**src/rtl/hnf_txsnp_arb.sv**
```systemverilog
// Purpose: HN-F TXSNP snoop arbiter; picks one snoop source per cycle (starvation > QoS > round robin).
// Latency: a request seen in cycle N is presented registered at N+1; req_ack is combinational on acceptance.
// Backpressure: out_busy freezes the presented request and all arbitration state until it drops.
module hnf_txsnp_arb #(
  parameter int REQ_NUM       = 2,
  parameter int PAYLOAD_WIDTH = 128,
  parameter int RNF_NUM       = 4,
  parameter int QOS_WIDTH     = 4,
  parameter int STARVE_LIMIT  = 8,
  localparam int GW = (REQ_NUM > 1) ? $clog2(REQ_NUM) : 1
) (
  input  logic                             clk,
  input  logic                             rst,
  input  logic [REQ_NUM-1:0]               req_valid,
  input  logic [REQ_NUM*QOS_WIDTH-1:0]     req_qos,
  input  logic [REQ_NUM*PAYLOAD_WIDTH-1:0] req_payload,
  input  logic [REQ_NUM*RNF_NUM-1:0]       req_rn_vec,
  output logic [REQ_NUM-1:0]               req_ack,
  output logic                             out_valid,
  output logic [QOS_WIDTH-1:0]             out_qos,
  output logic [PAYLOAD_WIDTH-1:0]         out_payload,
  output logic [RNF_NUM-1:0]               out_rn_vec,
  output logic [GW-1:0]                    out_grant_id,
  input  logic                             out_busy
);

  typedef enum logic {
    IDLE = 1'b0,
    HOLD = 1'b1
  } state_t;

  // Registered copy of the winning request as handed to the TXSNP wrapper.
  typedef struct packed {
    logic [QOS_WIDTH-1:0]     qos;
    logic [PAYLOAD_WIDTH-1:0] payload;
    logic [RNF_NUM-1:0]       rn_vec;
  } snp_t;

  localparam logic [3:0]    LIMIT    = 4'(STARVE_LIMIT);
  localparam logic [GW-1:0] LAST_IDX = GW'(REQ_NUM - 1);

  state_t               state_q;
  state_t               state_d;
  snp_t                 out_q;
  snp_t                 win;
  logic [GW-1:0]        grant_q;
  logic [GW-1:0]        rr_q;
  logic [GW-1:0]        win_idx;
  logic [3:0]           wait_q [REQ_NUM];
  logic [3:0]           wait_d [REQ_NUM];
  logic                 accept;
  logic                 any_cand;
  logic                 load;
  logic [REQ_NUM-1:0]   pres_mask;
  logic [REQ_NUM-1:0]   cand;
  logic [REQ_NUM-1:0]   starved;
  logic [REQ_NUM-1:0]   top_qos;
  logic [REQ_NUM-1:0]   tier;
  logic [QOS_WIDTH-1:0] max_qos;

  // First set bit of m at or after ptr, wrapping to the lowest set bit.
  function automatic logic [GW-1:0] rr_pick(input logic [REQ_NUM-1:0] m,
                                            input logic [GW-1:0]      ptr);
    logic [GW-1:0] r;
    logic          found;
    r     = '0;
    found = 1'b0;
    for (int j = 0; j < REQ_NUM; j++) begin
      if (!found && m[j] && (GW'(j) >= ptr)) begin
        r     = GW'(j);
        found = 1'b1;
      end
    end
    for (int j = 0; j < REQ_NUM; j++) begin
      if (!found && m[j]) begin
        r     = GW'(j);
        found = 1'b1;
      end
    end
    return r;
  endfunction

  assign accept = (state_q == HOLD) && !out_busy;

  // Presented-source mask; the ack is that mask gated by acceptance. The presented
  // source is never a candidate: either it is being acked or it is stalled in HOLD.
  always_comb begin
    pres_mask = '0;
    for (int i = 0; i < REQ_NUM; i++) begin
      pres_mask[i] = (state_q == HOLD) && (grant_q == GW'(i));
    end
    req_ack = pres_mask & {REQ_NUM{accept}};
    cand    = req_valid & ~pres_mask;
  end

  // Next wait counts. Starvation is judged on the count this source will hold after
  // the current acceptance, so a source suffering its LIMIT-th loss wins the same edge.
  always_comb begin
    for (int i = 0; i < REQ_NUM; i++) begin
      wait_d[i] = wait_q[i];
      if (!req_valid[i] || req_ack[i]) begin
        wait_d[i] = 4'd0;
      end else if (accept && (wait_q[i] != LIMIT)) begin
        wait_d[i] = wait_q[i] + 4'd1;
      end
    end
  end

  // Tiered selection: starved candidates first, else those at the highest QoS, then round robin.
  always_comb begin
    max_qos = '0;
    for (int i = 0; i < REQ_NUM; i++) begin
      if (cand[i] && (req_qos[i*QOS_WIDTH +: QOS_WIDTH] > max_qos)) begin
        max_qos = req_qos[i*QOS_WIDTH +: QOS_WIDTH];
      end
    end
    starved = '0;
    top_qos = '0;
    for (int i = 0; i < REQ_NUM; i++) begin
      starved[i] = cand[i] && (wait_d[i] == LIMIT);
      top_qos[i] = cand[i] && (req_qos[i*QOS_WIDTH +: QOS_WIDTH] == max_qos);
    end
    tier     = (|starved) ? starved : top_qos;
    any_cand = |cand;
    win_idx  = rr_pick(tier, rr_q);
  end

  // Mux the winning source's fields for capture.
  always_comb begin
    win = '0;
    for (int i = 0; i < REQ_NUM; i++) begin
      if (win_idx == GW'(i)) begin
        win.qos     = req_qos[i*QOS_WIDTH +: QOS_WIDTH];
        win.payload = req_payload[i*PAYLOAD_WIDTH +: PAYLOAD_WIDTH];
        win.rn_vec  = req_rn_vec[i*RNF_NUM +: RNF_NUM];
      end
    end
  end

  // Next state and capture strobe; a stalled HOLD keeps everything frozen.
  always_comb begin
    state_d = state_q;
    load    = 1'b0;
    case (state_q)
      IDLE: begin
        if (any_cand) begin
          state_d = HOLD;
          load    = 1'b1;
        end
      end
      HOLD: begin
        if (accept) begin
          if (any_cand) begin
            load = 1'b1;
          end else begin
            state_d = IDLE;
          end
        end
      end
      default: state_d = IDLE;
    endcase
  end

  // State register.
  always_ff @(posedge clk) begin
    if (rst) begin
      state_q <= IDLE;
    end else begin
      state_q <= state_d;
    end
  end

  // Output registers and round-robin pointer; pointer moves past the accepted source.
  always_ff @(posedge clk) begin
    if (rst) begin
      out_q   <= '0;
      grant_q <= '0;
      rr_q    <= '0;
    end else begin
      if (load) begin
        out_q   <= win;
        grant_q <= win_idx;
      end
      if (accept) begin
        rr_q <= (grant_q == LAST_IDX) ? '0 : grant_q + GW'(1);
      end
    end
  end

  // Per-source starvation counters.
  always_ff @(posedge clk) begin
    for (int i = 0; i < REQ_NUM; i++) begin
      if (rst) begin
        wait_q[i] <= 4'd0;
      end else begin
        wait_q[i] <= wait_d[i];
      end
    end
  end

  assign out_valid    = (state_q == HOLD);
  assign out_qos      = out_q.qos;
  assign out_payload  = out_q.payload;
  assign out_rn_vec   = out_q.rn_vec;
  assign out_grant_id = grant_q;

endmodule
```
**config.mk**
```make
export PLATFORM = ihp-sg13g2
export DESIGN_NAME = hnf_txsnp_arb
export DESIGN_NICKNAME = d
export VERILOG_FILES = /design/src/rtl/hnf_txsnp_arb.sv
export SDC_FILE = /design/constraint.sdc
export NUM_CORES = 1
export LEC_CHECK = 0
export ABC_AREA = 1
export CAP_MARGIN = 20
export CORE_MARGIN = 20
export CORE_UTILIZATION = 40
export DETAILED_ROUTE_END_ITERATION = 12
export DONT_BUFFER_PORTS = 1
export GPL_ROUTABILITY_DRIVEN = 0
export GPL_TIMING_DRIVEN = 1
export MAX_ROUTING_LAYER = Metal4
export PLACE_DENSITY = 0.66
export SYNTH_ARGS = -nofsm -noshare
export SYNTH_HDL_FRONTEND = slang
export SYNTH_SLANG_ARGS = --single-unit
```
**constraint.sdc**
```tcl
create_clock -name clk -period 1.82 [get_ports clk]
set_input_delay 0.091 -clock clk [delete_from_list [all_inputs] [get_ports clk]]
set_output_delay 0.091 -clock clk [all_outputs]
set_load 0.02 [all_outputs]
```
**ihp-sg13g2_excerpts/config.mk**
```make
# Some lines of ihp-sg13g2/config.mk
# A value set with ?= is a default, which the design's own settings replace.
export DONT_USE_CELLS += \
sg13g2_lgcp_1 \
sg13g2_sighold \
sg13g2_slgcp_1 \
sg13g2_dfrbp_2
export IO_PLACER_V ?= Metal2
export IO_PLACER_H ?= Metal3
export MIN_ROUTING_LAYER    ?= Metal2
export MAX_ROUTING_LAYER    ?= Metal5
```
**ihp-sg13g2_excerpts/tech.lef**
```lef
# Some lines of ihp-sg13g2/lef/sg13g2_tech.lef
LAYER Metal2
  TYPE ROUTING ;
  DIRECTION VERTICAL ;
  PITCH 0.48 ;
  WIDTH 0.20 ;
END Metal2
LAYER Metal3
  TYPE ROUTING ;
  DIRECTION HORIZONTAL ;
  PITCH 0.42 ;
  WIDTH 0.20 ;
END Metal3
LAYER Metal4
  TYPE ROUTING ;
  DIRECTION VERTICAL ;
  PITCH 0.48 ;
  WIDTH 0.20 ;
END Metal4
LAYER Metal5
  TYPE ROUTING ;
  DIRECTION HORIZONTAL ;
  PITCH 0.42 ;
  WIDTH 0.20 ;
END Metal5
# Some lines of ihp-sg13g2/lef/sg13g2_stdcell.lef
SITE CoreSite
  CLASS CORE ;
  SIZE 0.48 BY 3.78 ;
END CoreSite
```
**ihp-sg13g2_excerpts/setRC.tcl**
```tcl
# Some lines of ihp-sg13g2/setRC.tcl
# Resistance in kohm and capacitance in pF, per um of wire. Final timing uses extracted values instead.
set_layer_rc -layer Metal2 -resistance 2.53519E-03 -capacitance 1.69121E-04
set_layer_rc -layer Metal3 -resistance 1.54329E-03 -capacitance 1.82832E-04
set_layer_rc -layer Metal4 -resistance 6.31424E-04 -capacitance 1.66454E-04
set_layer_rc -layer Metal5 -resistance 6.84051E-04 -capacitance 8.57431E-05
set_wire_rc -signal -resistance 2.07259E-03 -capacitance 1.73072E-04
set_wire_rc -clock -resistance 2.48603E-03 -capacitance 1.44812E-04
```
**ihp-sg13g2_excerpts/cells.lib**
```liberty
/* Parts of the Liberty data used for synthesis and timing (excerpt, values as in the source).
   Cells: for some kinds of gate, the type with the most total area after synthesis of run 1. Some
   cells of the worst setup path after layout of run 1 are included. Delay tables are given for some
   arcs of that path, cut to the rows and columns near its slews and loads. Of an arc's conditions,
   only those that set its delay on the path are kept. Other cells, attributes and tables are
   omitted. */
/* ihp-sg13g2/lib/sg13g2_stdcell_typ_1p20V_25C.lib */
library (sg13g2_stdcell_typ_1p20V_25C) {
  delay_model : table_lookup;
  capacitive_load_unit (1,pf);
  leakage_power_unit : "1pW";
  time_unit : "1ns";
  voltage_unit : "1V";
  nom_temperature : 25;
  nom_voltage : 1.2;
  operating_conditions (sg13g2_stdcell_typ_1p20V_25C) {
    process : 1;
    temperature : 25;
    voltage : 1.2;
  }
  lu_table_template (TIMING_DELAY_7x7ds1) {
    variable_1 : input_net_transition;
    variable_2 : total_output_net_capacitance;
  }
  cell (sg13g2_dfrbpq_1) {
    area : 48.9888;
    cell_leakage_power : 510.516;
    pin (Q) {
      direction : "output";
      function : "IQ";
      timing () {
        related_pin : "CLK";
        timing_sense : non_unate;
        timing_type : rising_edge;
        cell_rise (TIMING_DELAY_7x7ds1) {
          index_1 ("0.0186, 0.0966");
          index_2 ("0.001, 0.0234");
          values ( \
            "0.156312, 0.221556", \
            "0.193883, 0.259702" \
          );
        }
      }
    }
    pin (CLK) {
      direction : "input";
      capacitance : 0.00276968;
    }
    pin (D) {
      direction : "input";
      capacitance : 0.00141962;
    }
    pin (RESET_B) {
      direction : "input";
      capacitance : 0.00508666;
    }
    ff (IQ,IQN) {
      clear : "RESET_B'";
      clocked_on : "CLK";
      next_state : "D";
    }
  }
  cell (sg13g2_inv_2) {
    area : 7.2576;
    pin (Y) {
      direction : "output";
      function : "!(A)";
      timing () {
        related_pin : "A";
        timing_sense : negative_unate;
        timing_type : combinational;
        cell_fall (TIMING_DELAY_7x7ds1) {
          index_1 ("0.0186, 0.0966");
          index_2 ("0.001, 0.0468");
          values ( \
            "0.0173028, 0.0716669", \
            "0.0342181, 0.117249" \
          );
        }
      }
    }
    pin (A) {
      direction : "input";
      capacitance : 0.00567488;
    }
  }
  cell (sg13g2_nand2_1) {
    area : 7.2576;
    cell_leakage_power : 81.2456;
    pin (Y) {
      direction : "output";
      function : "!(A*B)";
    }
    pin (A) {
      direction : "input";
      capacitance : 0.00288593;
    }
    pin (B) {
      direction : "input";
      capacitance : 0.00297812;
    }
  }
  cell (sg13g2_nand3_1) {
    area : 9.072;
    pin (Y) {
      direction : "output";
      function : "!(A*B*C)";
      timing () {
        related_pin : "C";
        timing_sense : negative_unate;
        timing_type : combinational;
        cell_fall (TIMING_DELAY_7x7ds1) {
          index_1 ("0.0966, 0.174, 0.3294");
          index_2 ("0.001, 0.0234, 0.039");
          values ( \
            "0.0828929, 0.223763, 0.317191", \
            "0.099889, 0.250183, 0.344842", \
            "0.123249, 0.295429, 0.395541" \
          );
        }
      }
    }
    pin (A) {
      direction : "input";
      capacitance : 0.00287977;
    }
    pin (B) {
      direction : "input";
      capacitance : 0.00300949;
    }
    pin (C) {
      direction : "input";
      capacitance : 0.00297917;
    }
  }
  cell (sg13g2_nor2b_1) {
    area : 9.072;
    cell_leakage_power : 130.258;
    pin (Y) {
      direction : "output";
      function : "!(A+!B_N)";
    }
    pin (A) {
      direction : "input";
      capacitance : 0.00292348;
    }
    pin (B_N) {
      direction : "input";
      capacitance : 0.00226593;
    }
  }
  cell (sg13g2_nor2b_2) {
    area : 12.7008;
    pin (Y) {
      direction : "output";
      function : "!(A+!B_N)";
      timing () {
        related_pin : "B_N";
        timing_sense : positive_unate;
        timing_type : combinational;
        cell_fall (TIMING_DELAY_7x7ds1) {
          index_1 ("0.0186, 0.0966");
          index_2 ("0.001, 0.0468");
          values ( \
            "0.0700496, 0.129777", \
            "0.10684, 0.167617" \
          );
        }
      }
    }
    pin (A) {
      direction : "input";
      capacitance : 0.00567165;
    }
    pin (B_N) {
      direction : "input";
      capacitance : 0.00268047;
    }
  }
  cell (sg13g2_xnor2_1) {
    area : 14.5152;
    pin (Y) {
      direction : "output";
      function : "!(A^B)";
      timing () {
        related_pin : "B";
        timing_sense : positive_unate;
        timing_type : combinational;
        when : "A";
        cell_fall (TIMING_DELAY_7x7ds1) {
          index_1 ("0.0186, 0.0966");
          index_2 ("0.001, 0.0234");
          values ( \
            "0.0719399, 0.16319", \
            "0.103958, 0.197621" \
          );
        }
      }
    }
    pin (A) {
      direction : "input";
      capacitance : 0.00562179;
    }
    pin (B) {
      direction : "input";
      capacitance : 0.00508831;
    }
  }
}
```
=== Use of the excerpt's cells after synthesis of run 1 ===
{| class="wikitable"
|+ Cells by type
! library cell !! number !! total area (um2)
|-
| dfrbpq_1 || 147 || 7201.4
|-
| nor2b_1 || 237 || 2150.1
|-
| nand2_1 || 219 || 1589.4
|-
| nand3_1 || 144 || 1306.4
|-
| nor2b_2 || 40 || 508.0
|-
| xnor2_1 || 5 || 72.6
|-
| inv_2 || 1 || 7.3
|-
| types not in the excerpt (22) || 510 || 4688.4
|-
| all cells || 1303 || 17523.5
|}

=== Slew, load and delay along the final worst setup path of run 1 ===
Loads are pin plus wire capacitance. Wire resistance can move a delay away from a plain table lookup.

* Kind: flip-flop to flip-flop
* Launch clock arrival: 0.3662 ns

{| class="wikitable"
|+ Arcs
! library cell !! timing arc !! edge in and out !! input wire delay (ns) !! input slew (ns) !! load (pF) !! arc delay (ns)
|-
| dfrbpq_1 || CLK -> Q || rise -> rise || 0.0000 || 0.0262 || 0.0153 || 0.2017
|-
| inv_2 || A -> Y || rise -> fall || 0.0002 || 0.0705 || 0.0132 || 0.0481
|-
| a21oi_2 || A1 -> Y || fall -> rise || 0.0002 || 0.0341 || 0.0308 || 0.1365
|-
| nand2_2 || A -> Y || rise -> fall || 0.0010 || 0.1489 || 0.0093 || 0.0816
|-
| xnor2_1 || B -> Y || fall -> fall || 0.0001 || 0.0594 || 0.0084 || 0.1192
|-
| nor2_2 || B -> Y || fall -> rise || 0.0001 || 0.0673 || 0.0121 || 0.0818
|-
| nand2_2 || B -> Y || rise -> fall || 0.0002 || 0.0721 || 0.0062 || 0.0621
|-
| nand2_2 || A -> Y || fall -> rise || 0.0000 || 0.0352 || 0.0152 || 0.0464
|-
| nand2_2 || A -> Y || rise -> fall || 0.0003 || 0.0495 || 0.0077 || 0.0519
|-
| o21ai_1 || A2 -> Y || fall -> rise || 0.0000 || 0.0394 || 0.0085 || 0.1200
|-
| buf_2 || A -> X || rise -> rise || 0.0001 || 0.1173 || 0.0212 || 0.1314
|-
| buf_2 || A -> X || rise -> rise || 0.0002 || 0.0555 || 0.0494 || 0.1466
|-
| buf_1 || A -> X || rise -> rise || 0.0023 || 0.1076 || 0.0300 || 0.1704
|-
| nand3_1 || C -> Y || rise -> fall || 0.0009 || 0.1285 || 0.0062 || 0.1235
|-
| nor2b_2 || B_N -> Y || fall -> fall || 0.0001 || 0.0795 || 0.0107 || 0.1116
|-
| nor2b_1 || A -> Y || fall -> rise || 0.0002 || 0.0348 || 0.0129 || 0.1117
|}

* Data arrival time: 2.1166 ns
* Required time: 2.0433 ns
* Slack: -0.0733 ns

==> impl_metrics.yaml, run 1 <==
outcome:
  status: "finished with violations"
  violations: "negative hold slack, max-fanout violations, negative setup slack"
route:
  drtIter0Drc: 1137
  ant_nets: 0
  via_per_inst: 6.02
  first_pass_iters: 5
  wirelength_um: 63900
  drc_errors: 0
  vias: 11339
  wl_per_cell_um: 33.9
clocking:
  path_clk_slew_ns: 0.03
  cts.sinks: 147
  htreeDepth: 5
  cts-root-buf: "buf_8"
  clk_path_buf_depth: 3
  clk-insertion-delay-late_ns: 0.37
  numCtsBuffers: 49
  cts_tree: "built"
yosys:
  synth-seq-cells: 147
  synth.most_common_cell: "nor2b_1"
  syn_area_um2: 17500
  ys_types: 29
  yosysSeqAreaShare_pct: 41.1
  synthFlopType: "dfrbpq_1"
  yosysWarningCount: 1
  synthTopCellsByArea: "dfrbpq_1 (41%), nor2b_1 (12%), nand2_1 (9.1%), nand3_1 (7.5%), a21oi_1 (7.2%)"
  syn_area_per_cell_um2: 13.4
  synthCells: 1303
  synth_commonest_cells: "nor2b_1 (237), nand2_1 (219), inv_1 (150), dfrbpq_1 (147), nand3_1 (144)"
  synth_top_area_share_pct: 41.1
  yosysTopAreaCell: "dfrbpq_1"
timing:
  rsz0062_at_grt: "yes"
  fin_worst_skew_ns: 0.00515
  setup_slack_ns: -0.0733
  max_freq_mhz: 528
  worstMarginPinSlew_ns: 0.838
  hold_viol_final: 2
  fin_setup_tns_ns: -0.329
  relSlewSlack_pct: 66.6
  fanout_violations: 5
  fin_crit_ns: 1.89
  fin_crit_sh_pct: 104
  report.final.slew_viol_count: 0
  timing.hold.ws_ns: -0.0881
  setup_viol: 12
place:
  dp_slack_ns: -0.116
  portBuffers: 0
  dp_hpwl_um: 37600
critical_path:
  path_cells: "inv_2, a21oi_2, nand2_2, xnor2_1, nor2_2, nand2_2, nand2_2, nand2_2, o21ai_1, buf_2, buf_2, buf_1, nand3_1, nor2b_2, nor2b_1"
  max_stage_delay_ns: 0.20
  cp-start-kind: "register"
  cp_slowest_cell: "dfrbpq_1"
  cp_max_fo: 7
  worstPathArrival_ns: 2.12
  crit_family: "simple AND/OR/NAND/NOR gates"
  path_buf_inv: 4
  endpoint_kind: "register"
  criticalPathCategory: "register to register"
  crit_top_cell: "nand2_2"
  required_ns: 2.04
floorplan:
  ios: 417
  tap_cells: 0
  die_area_um2: 62200
  start_util_pct: 41.1
  core_area_um2: 42600
  fp.dieH_um: 249
  die_x_um: 249
  rows: 54
cells_and_area:
  nNetsFinal: 2149
  syn_to_final_growth_pct: 56.8
  layout-drive-gt1-share_pct: 26.9
  num_antenna_cells: 0
min_path:
  hp-class: "input port to register"
power_and_ir_drop:
  ir_worst_vdd_v: 0.00760
  power_density_nw_per_um2: 447
  power.static_leakage_nw: 1270
global_routing:
  grt_max_degree: 141
  grt_first_pass_wirelength_um: 80400
  antenna_found_initial: 0
  grt_pass1_vias: 10318
  grt-ovfl-total: 0
  grt_usage_pct: 15.9
run:
  max_cap_violations: 0
## cells by family after synthesis
family | count (synthesis) | synth area share, %
AND/OR/NAND/NOR | 755 | 38.5
other | 1 | 0.0414
AO/OA/AOI/OAI | 144 | 7.49
buffers and inverters | 247 | 12.1
flip-flops | 147 | 41.1
XOR/XNOR | 9 | 0.745
## routing by layer
metal	global-route usage [%]	vias up	routed length (um)
Metal1	-	5164	-
Metal2	27.7	5308	30200
Metal3	18.1	867	27500
Metal4	1.30	0	6230
Metal5	-	-	0
## cell type report
class | count | area [um^2]
fillers | 1868 | 15100
inverters | 152 | 838
clock buffers | 49 | 1500
flip-flops and latches | 147 | 7200
tie cells | 147 | 1070
clock inverters | 13 | 70.8
multi-input cells | 908 | 8900
repair buffers | 467 | 7900
## where the power goes
part,internal (mW),switching [mW]
clock network,2.63,1.20
logic,1.64,1.40
registers,4.92,0.503
total,9.19,3.10
## sequential cells by signal, indices dropped and copies added, names as in the netlist
signal	flops
rr_q	1
out_rn_vec	4
out_payload	128
out_qos	4
out_grant_id	1
wait_q	8
out_valid	1
## layout by cell type (no fill, tap or decap), drive strengths merged
| cell | instances |
|---|---|
| nand3 | 144 |
| nor2 | 16 |
| dfrbpq | 147 |
| nor4 | 1 |
| nor3 | 2 |
| nand2 | 306 |
| a21oi | 141 |
| buf | 235 |
| and3 | 1 |
| tiehi | 147 |
| xnor2 | 5 |
| nand2b | 2 |
| dlygate4sd3 | 281 |
| nand3b | 2 |
| and2 | 1 |
| o21ai | 3 |
| xor2 | 4 |
| nor2b | 277 |
| nand4 | 3 |
| inv | 165 |
## worst paths after layout
check        cells past startpoint                           end                      start  slack [ns]
max                             15  out_payload[61]$_SDFFE_PP0P_  out_grant_id$_SDFFE_PP0P_       -0.07
min                              3  out_payload[18]$_SDFFE_PP0P_           req_payload[146]       -0.09
max reg2reg                     15  out_payload[61]$_SDFFE_PP0P_  out_grant_id$_SDFFE_PP0P_       -0.07
min reg2reg                      4       wait_q[0][2]$_SDFF_PP0_    wait_q[0][2]$_SDFF_PP0_        0.39
## worst reg2reg max path: stages, from the launching register on
cell      delay, ns
dfrbpq_1       0.20
inv_2          0.05
a21oi_2        0.14
nand2_2        0.08
xnor2_1        0.12
nor2_2         0.08
nand2_2        0.06
nand2_2        0.05
nand2_2        0.05
o21ai_1        0.12
buf_2          0.13
buf_2          0.15
buf_1          0.17
nand3_1        0.12
nor2b_2        0.11
nor2b_1        0.11
## what timing repair did
item,in CTS,in global routing
hold buffers,256,26
pin swaps,6,25
setup buffers,6,29
resized for setup,17,331
hold endpoints to repair,147,67
endpoints found under the setup margin,119,137
## stage by stage
stage               power (mW)  instance area, um^2  hold WS, ns  utilization [%]  cells
floorplan                 6.73                18600        0.217                -   1449
global placement          7.25                19000        0.221             44.6   1504
detailed placement        7.28                19000        0.218             44.6   1507
CTS                       11.5                24900       -0.174             58.4   1831
global route              12.7                27500       -0.105             64.5   1883
finish                    12.3                27500      -0.0881             64.5   1883
No activity file was read; power rests on OpenSTA's default activity.
==> run 2: changes to the inputs <==
ABC_AREA = 0   (was 1)
CORE_MARGIN = 24   (was 20)
PLACE_DENSITY = 0.67   (was 0.66)
==> run 2 against run 1 <==
The flow finishes with violations (max-fanout violations, negative setup slack). Maximum frequency rose by 3.5%. Clock-buffer cell count is the same. First-iteration DRC count fell by 24%. Sequential share of layout area up 4.1 points. Critical path depth unchanged. Design area is 14% lower. Core utilization decreased by 4.6 points. Flip-flop and latch count did not move. Global-route usage down 1.4 points. Synthesized cell count shrank 24%. Largest power group unchanged.
==> impl_metrics.yaml, run 2 <==
yosys:
  synthCells: 984
  yosysSeqAreaShare_pct: 44.2
  yosysWarningCount: 1
  syn_area_um2: 16300
  syn_area_per_cell_um2: 16.5
  ys_types: 32
  synth_commonest_cells: "inv_1 (279), dfrbpq_1 (147), o21ai_1 (143), a21oi_2 (101), mux2_2 (92)"
  synthFlopType: "dfrbpq_1"
  synth.most_common_cell: "inv_1"
  yosysTopAreaCell: "dfrbpq_1"
  synthTopCellsByArea: "dfrbpq_1 (44%), mux2_2 (11%), inv_1 (9.3%), a21oi_2 (9.0%), o21ai_1 (8.0%)"
  synth_top_area_share_pct: 44.2
  synth-seq-cells: 147
floorplan:
  tap_cells: 0
  fp.dieH_um: 250
  die_x_um: 250
  start_util_pct: 41.1
  core_area_um2: 39600
  die_area_um2: 62400
  rows: 52
  ios: 417
route:
  first_pass_iters: 4
  wirelength_um: 53400
  vias: 9044
  drc_errors: 0
  ant_nets: 0
  drtIter0Drc: 860
  via_per_inst: 5.85
  wl_per_cell_um: 34.5
power_and_ir_drop:
  ir_worst_vdd_v: 0.00740
  power_density_nw_per_um2: 446
  power.static_leakage_nw: 1260
critical_path:
  criticalPathCategory: "register to register"
  required_ns: 2.08
  crit_top_cell: "buf_1"
  path_buf_inv: 11
  cp_max_fo: 5
  cp-start-kind: "register"
  endpoint_kind: "register"
  worstPathArrival_ns: 2.08
  max_stage_delay_ns: 0.38
  reg2reg_slack_ns: -0.009
  cp_slowest_cell: "dlygate4sd3_1"
  crit_family: "buffers and inverters"
  path_cells: "nor2b_2, buf_1, buf_1, buf_1, buf_1, buf_1, buf_1, buf_1, buf_1, buf_1, and2_2, nor2_1, o21ai_1, dlygate4sd3_1, inv_1"
place:
  dp_hpwl_um: 33400
  portBuffers: 0
  dpl.cell_count: 1181
  postPlaceCellArea_um2: 17400
  dp_slack_ns: -0.0684
timing:
  timing.hold.ws_ns: 0.0507
  setup_viol: 1
  relSlewSlack_pct: 88.6
  setup_slack_ns: -0.00888
  report.final.slew_viol_count: 0
  hold_viol_final: 0
  fanout_violations: 1
  rsz0062_at_grt: "yes"
  fin_crit_ns: 1.83
  fin_crit_sh_pct: 100
  fin_worst_skew_ns: 0.00654
  worstMarginPinSlew_ns: 0.286
  max_freq_mhz: 547
clocking:
  cts-root-buf: "buf_8"
  htreeDepth: 5
  clk_path_buf_depth: 3
  clk-insertion-delay-late_ns: 0.37
  path_clk_slew_ns: 0.03
  cts_tree: "built"
  cts.sinks: 147
  numCtsBuffers: 49
cells_and_area:
  final_cells: 1545
  num_antenna_cells: 0
  final_util_pct: 59.9
  final_common_cell: "inv_1"
  nNetsFinal: 1811
  final_cell_mix: "inv_1 (292), dlygate4sd3_1 (278), tiehi (147)"
  layout-drive-gt1-share_pct: 19.2
  nFillCells: 1803
  largest_register_ffs: 128
  syn_to_final_growth_pct: 45.7
  fin_area_um2: 23700
global_routing:
  grt_pass1_vias: 8664
  grt_first_pass_wirelength_um: 71900
  antenna_found_initial: 0
  grt-ovfl-total: 0
  grt_usage_pct: 14.5
  grt_max_degree: 17
min_path:
  hp-class: "input port to register"
run:
  max_cap_violations: 0
outcome:
  violations: "max-fanout violations, negative setup slack"
  status: "finished with violations"
## run 2: changes by cell type after synthesis, moves of 48 or more
| cell | delta |
|---|---|
| nor2b_1 | -235 |
| nand2_1 | -208 |
| nand3_1 | -140 |
| o21ai_1 | +140 |
| inv_1 | +129 |
| a21oi_2 | +100 |
| a21oi_1 | -98 |
| mux2_2 | +92 |
| nand2_2 | -87 |
| buf_2 | -48 |
## run 2: cell families after synthesis
| kind of cell | share of synthesized area (%) |
|---|---|
| AO/OA/AOI/OAI | 19.9 |
| multiplexers | 16.2 |
| other | 0.0446 |
| flip-flops | 44.2 |
| AND/OR/NAND/NOR | 2.77 |
| buffers and inverters | 16.1 |
| XOR/XNOR | 0.713 |
## run 2: timing repair
action                                  CTS  global route
endpoints found under the setup margin   23           113
pin swaps                                 2             3
endpoints found under the hold margin   147            28
setup buffers                             4            20
resized for setup                         0            16
hold buffers                            250            28
## run 2: final timing paths
check             depth (start not counted)                           to               startpoint
setup / recovery                         15            rr_q$_SDFFE_PP0P_     out_valid$_SDFF_PP0_
hold / removal                            3  out_payload[5]$_SDFFE_PP0P_                      rst
setup reg to reg                         15            rr_q$_SDFFE_PP0P_     out_valid$_SDFF_PP0_
hold reg to reg                           2      wait_q[0][0]$_SDFF_PP0_  wait_q[0][0]$_SDFF_PP0_
## run 2: through the flow
| stage | power, mW | setup TNS [ns] |
|---|---|---|
| after global placement | 6.29 | 0 |
| after global routing | 10.9 | -0.528 |
| after floorplan | 6.06 | 0 |
| final | 10.6 | -0.00888 |
| after detailed placement | 6.32 | -0.642 |
| after CTS | 10.5 | 0 |
## run 2: final cells by class
cell class / instances / area (um^2) / area share, %
Multi-Input combinational cell: 489 / 6460 / 27.2
Tie cell: 147 / 1070 / 4.50
Clock inverter: 13 / 70.8 / 0.298
Inverter: 279 / 1520 / 6.40
Clock buffer: 49 / 1500 / 6.34
Timing Repair Buffer: 421 / 5900 / 24.9
Sequential cell: 147 / 7200 / 30.4
## run 2: power by group
part	internal (mW)	switching, mW	total, mW
Clock	2.62	1.18	3.80
Sequential	4.78	0.400	5.18
Combinational	0.877	0.712	1.59
## run 2: worst min-delay path, stage by stage
cell and delay [ns]:
inv_1 0.16, o21ai_1 0.08, a21oi_1 0.04
## run 2: metal layers
layer | up-vias | routed length, um | global-route usage (%)
Metal5 | - | 0 | -
Metal4 | 0 | 3680 | 0.662
Metal3 | 503 | 22500 | 16.0
Metal2 | 4339 | 27200 | 26.4
Metal1 | 4202 | - | -
==> run 3: changes to the inputs <==
PLACE_DENSITY = not set   (was 0.67)
==> run 3 against run 2 <==
The flow finishes with violations (max-fanout violations). Flip-flop and latch count is the same. Global-route usage is 0.11 points higher. Core utilization is 0.62 points lower. Critical endpoint is now out_payload[14]$_SDFFE_PP0P_.
==> impl_metrics.yaml, run 3 (synthesis gave the netlist of run 2 again) <==
route:
  via_per_inst: 5.83
  first_pass_iters: 5
  wl_per_cell_um: 35.0
  drc_errors: 0
  routed-wl-metal3_um: 22600
  wirelength_um: 53500
  vias: 8904
  metal2_length_um: 27300
  ant_nets: 0
  metal4_length_um: 3560
  drtIter0Drc: 727
power_and_ir_drop:
  pwr-share-clk_pct: 36.2
  p_switching_mw: 2.31
  internal_power_mw: 8.26
  power_density_nw_per_um2: 450
  power.static_leakage_nw: 1270
  power_frac_seq_pct: 49.1
  finalPower_mw: 10.6
  ir_worst_vdd_v: 0.0222
  p_sw_share_pct: 21.8
  pwr-share-comb_pct: 14.7
critical_path:
  worstPathArrival_ns: 1.94
  worst-path-stages: 10
  path_cells: "nor2b_2, nand4_1, a21oi_2, nor3_1, a221oi_1, buf_4, buf_8, buf_4, mux2_1, a21oi_1"
  startpoint: "out_valid$_SDFF_PP0_"
  crit_top_cell: "buf_4"
  required_ns: 2.06
  criticalPathCategory: "register to register"
  endpoint_kind: "register"
  cp_slowest_cell: "dfrbpq_1"
  cp-start-kind: "register"
  r2r_cells: 10
  crit_family: "buffers and inverters"
  max_stage_delay_ns: 0.21
  path_buf_inv: 3
  cp_max_fo: 8
  r2r_start: "out_valid$_SDFF_PP0_"
outcome:
  status: "finished with violations"
  violations: "max-fanout violations"
timing:
  report.final.slew_viol_count: 0
  fanout_violations: 1
  worstMarginPinSlew_ns: 0.282
  setup_viol: 0
  fin_worst_skew_ns: 0.00578
  relSlewSlack_pct: 88.7
  fin_crit_sh_pct: 93.3
  hold_viol_final: 0
  max_freq_mhz: 589
  fin_crit_ns: 1.70
global_routing:
  grt_pass1_vias: 8696
  grt-ovfl-total: 0
  grt_max_degree: 17
  grt_first_pass_wirelength_um: 72700
  antenna_found_initial: 0
  grt_usage_pct: 14.6
cells_and_area:
  fin_area_um2: 23500
  largest_register_ffs: 128
  num_antenna_cells: 0
  final_cell_mix: "inv_1 (292), dlygate4sd3_1 (276), dfrbpq_1 (147), tiehi (147), o21ai_1 (143)"
  multi_input_area_um2: 6440
  layout-drive-gt1-share_pct: 18.5
  final_util_pct: 59.2
  final_common_cell: "inv_1"
  nNetsFinal: 1793
  nFillCells: 1794
  syn_to_final_growth_pct: 44.2
  regArea_um2: 7200
floorplan:
  fp.dieH_um: 250
  ios: 417
  rows: 52
  die_area_um2: 62400
  core_area_um2: 39600
  die_x_um: 250
  start_util_pct: 41.1
  tap_cells: 0
clocking:
  clk-insertion-delay-late_ns: 0.37
  cts-root-buf: "buf_8"
  path_clk_slew_ns: 0.03
  htreeDepth: 5
  clk_path_buf_depth: 3
  numCtsBuffers: 49
  cts.sinks: 147
  cts_tree: "built"
run:
  max_cap_violations: 0
min_path:
  hold_start: "req_payload[152]"
  hold_depth: 3
  hp-class: "input port to register"
place:
  postPlaceCellArea_um2: 17300
  dp_hpwl_um: 33200
  portBuffers: 0
## run 3: routing by layer
layer,track usage [%],share of wire [%],up-vias
Metal3,16.3,42,485
Metal5,-,0,-
Metal2,26.4,51,4247
Metal1,-,-,4172
Metal4,0.710,6.7,0
## run 3: path summary, 6_finish.rpt
| check | to | slack (ns) |
|---|---|---|
| hold / removal | out_payload[24]$_SDFFE_PP0P_ | 0.03 |
| setup / recovery | out_payload[14]$_SDFFE_PP0P_ | 0.12 |
| hold reg to reg | wait_q[0][3]$_SDFF_PP0_ | 0.30 |
| setup reg to reg | out_payload[14]$_SDFFE_PP0P_ | 0.12 |
## run 3: repair_timing
action                                 4_1_cts  5_1_grt
hold buffers                               250       26
gates resized for setup                      0        6
setup buffers                                0        5
endpoints found under the hold margin      147       26
setup endpoints to repair                    0       75
## run 3: stage by stage
step                TNS (ns)  hold slack, ns  worst slack (ns)  std cells
CTS                        0         -0.0809            0.0704       1496
detailed placement         0           0.225            0.0818       1184
floorplan                  0           0.209             0.174       1130
global placement           0           0.226             0.117       1181
global route          -0.117        -0.00210           -0.0199       1527
finish                     0          0.0268             0.121       1527
## run 3: layout make-up
| type | count | area share, % |
|---|---|---|
| sequential | 147 | 30.7 |
| multi-input combinational | 489 | 27.4 |
| timing repair buffer | 403 | 24.2 |
| inverter | 279 | 6.47 |
| clock buffer | 49 | 6.41 |
| tie | 147 | 4.54 |
| clock inverter | 13 | 0.301 |
## run 3: worst min-delay path, cell delays in order
cell     delay, ns
inv_1         0.05
mux2_1        0.13
a21oi_1       0.08
## run 3: power groups by stage
stage               registers (mW)  clock network, mW  logic, mW
detailed placement            5.21                  0       1.09
CTS                           5.18               3.88       1.43
floorplan                     5.08                  0      0.975
finish                        5.18               3.82       1.56
global route                  5.21               4.03       1.67
global placement              5.21                  0       1.07
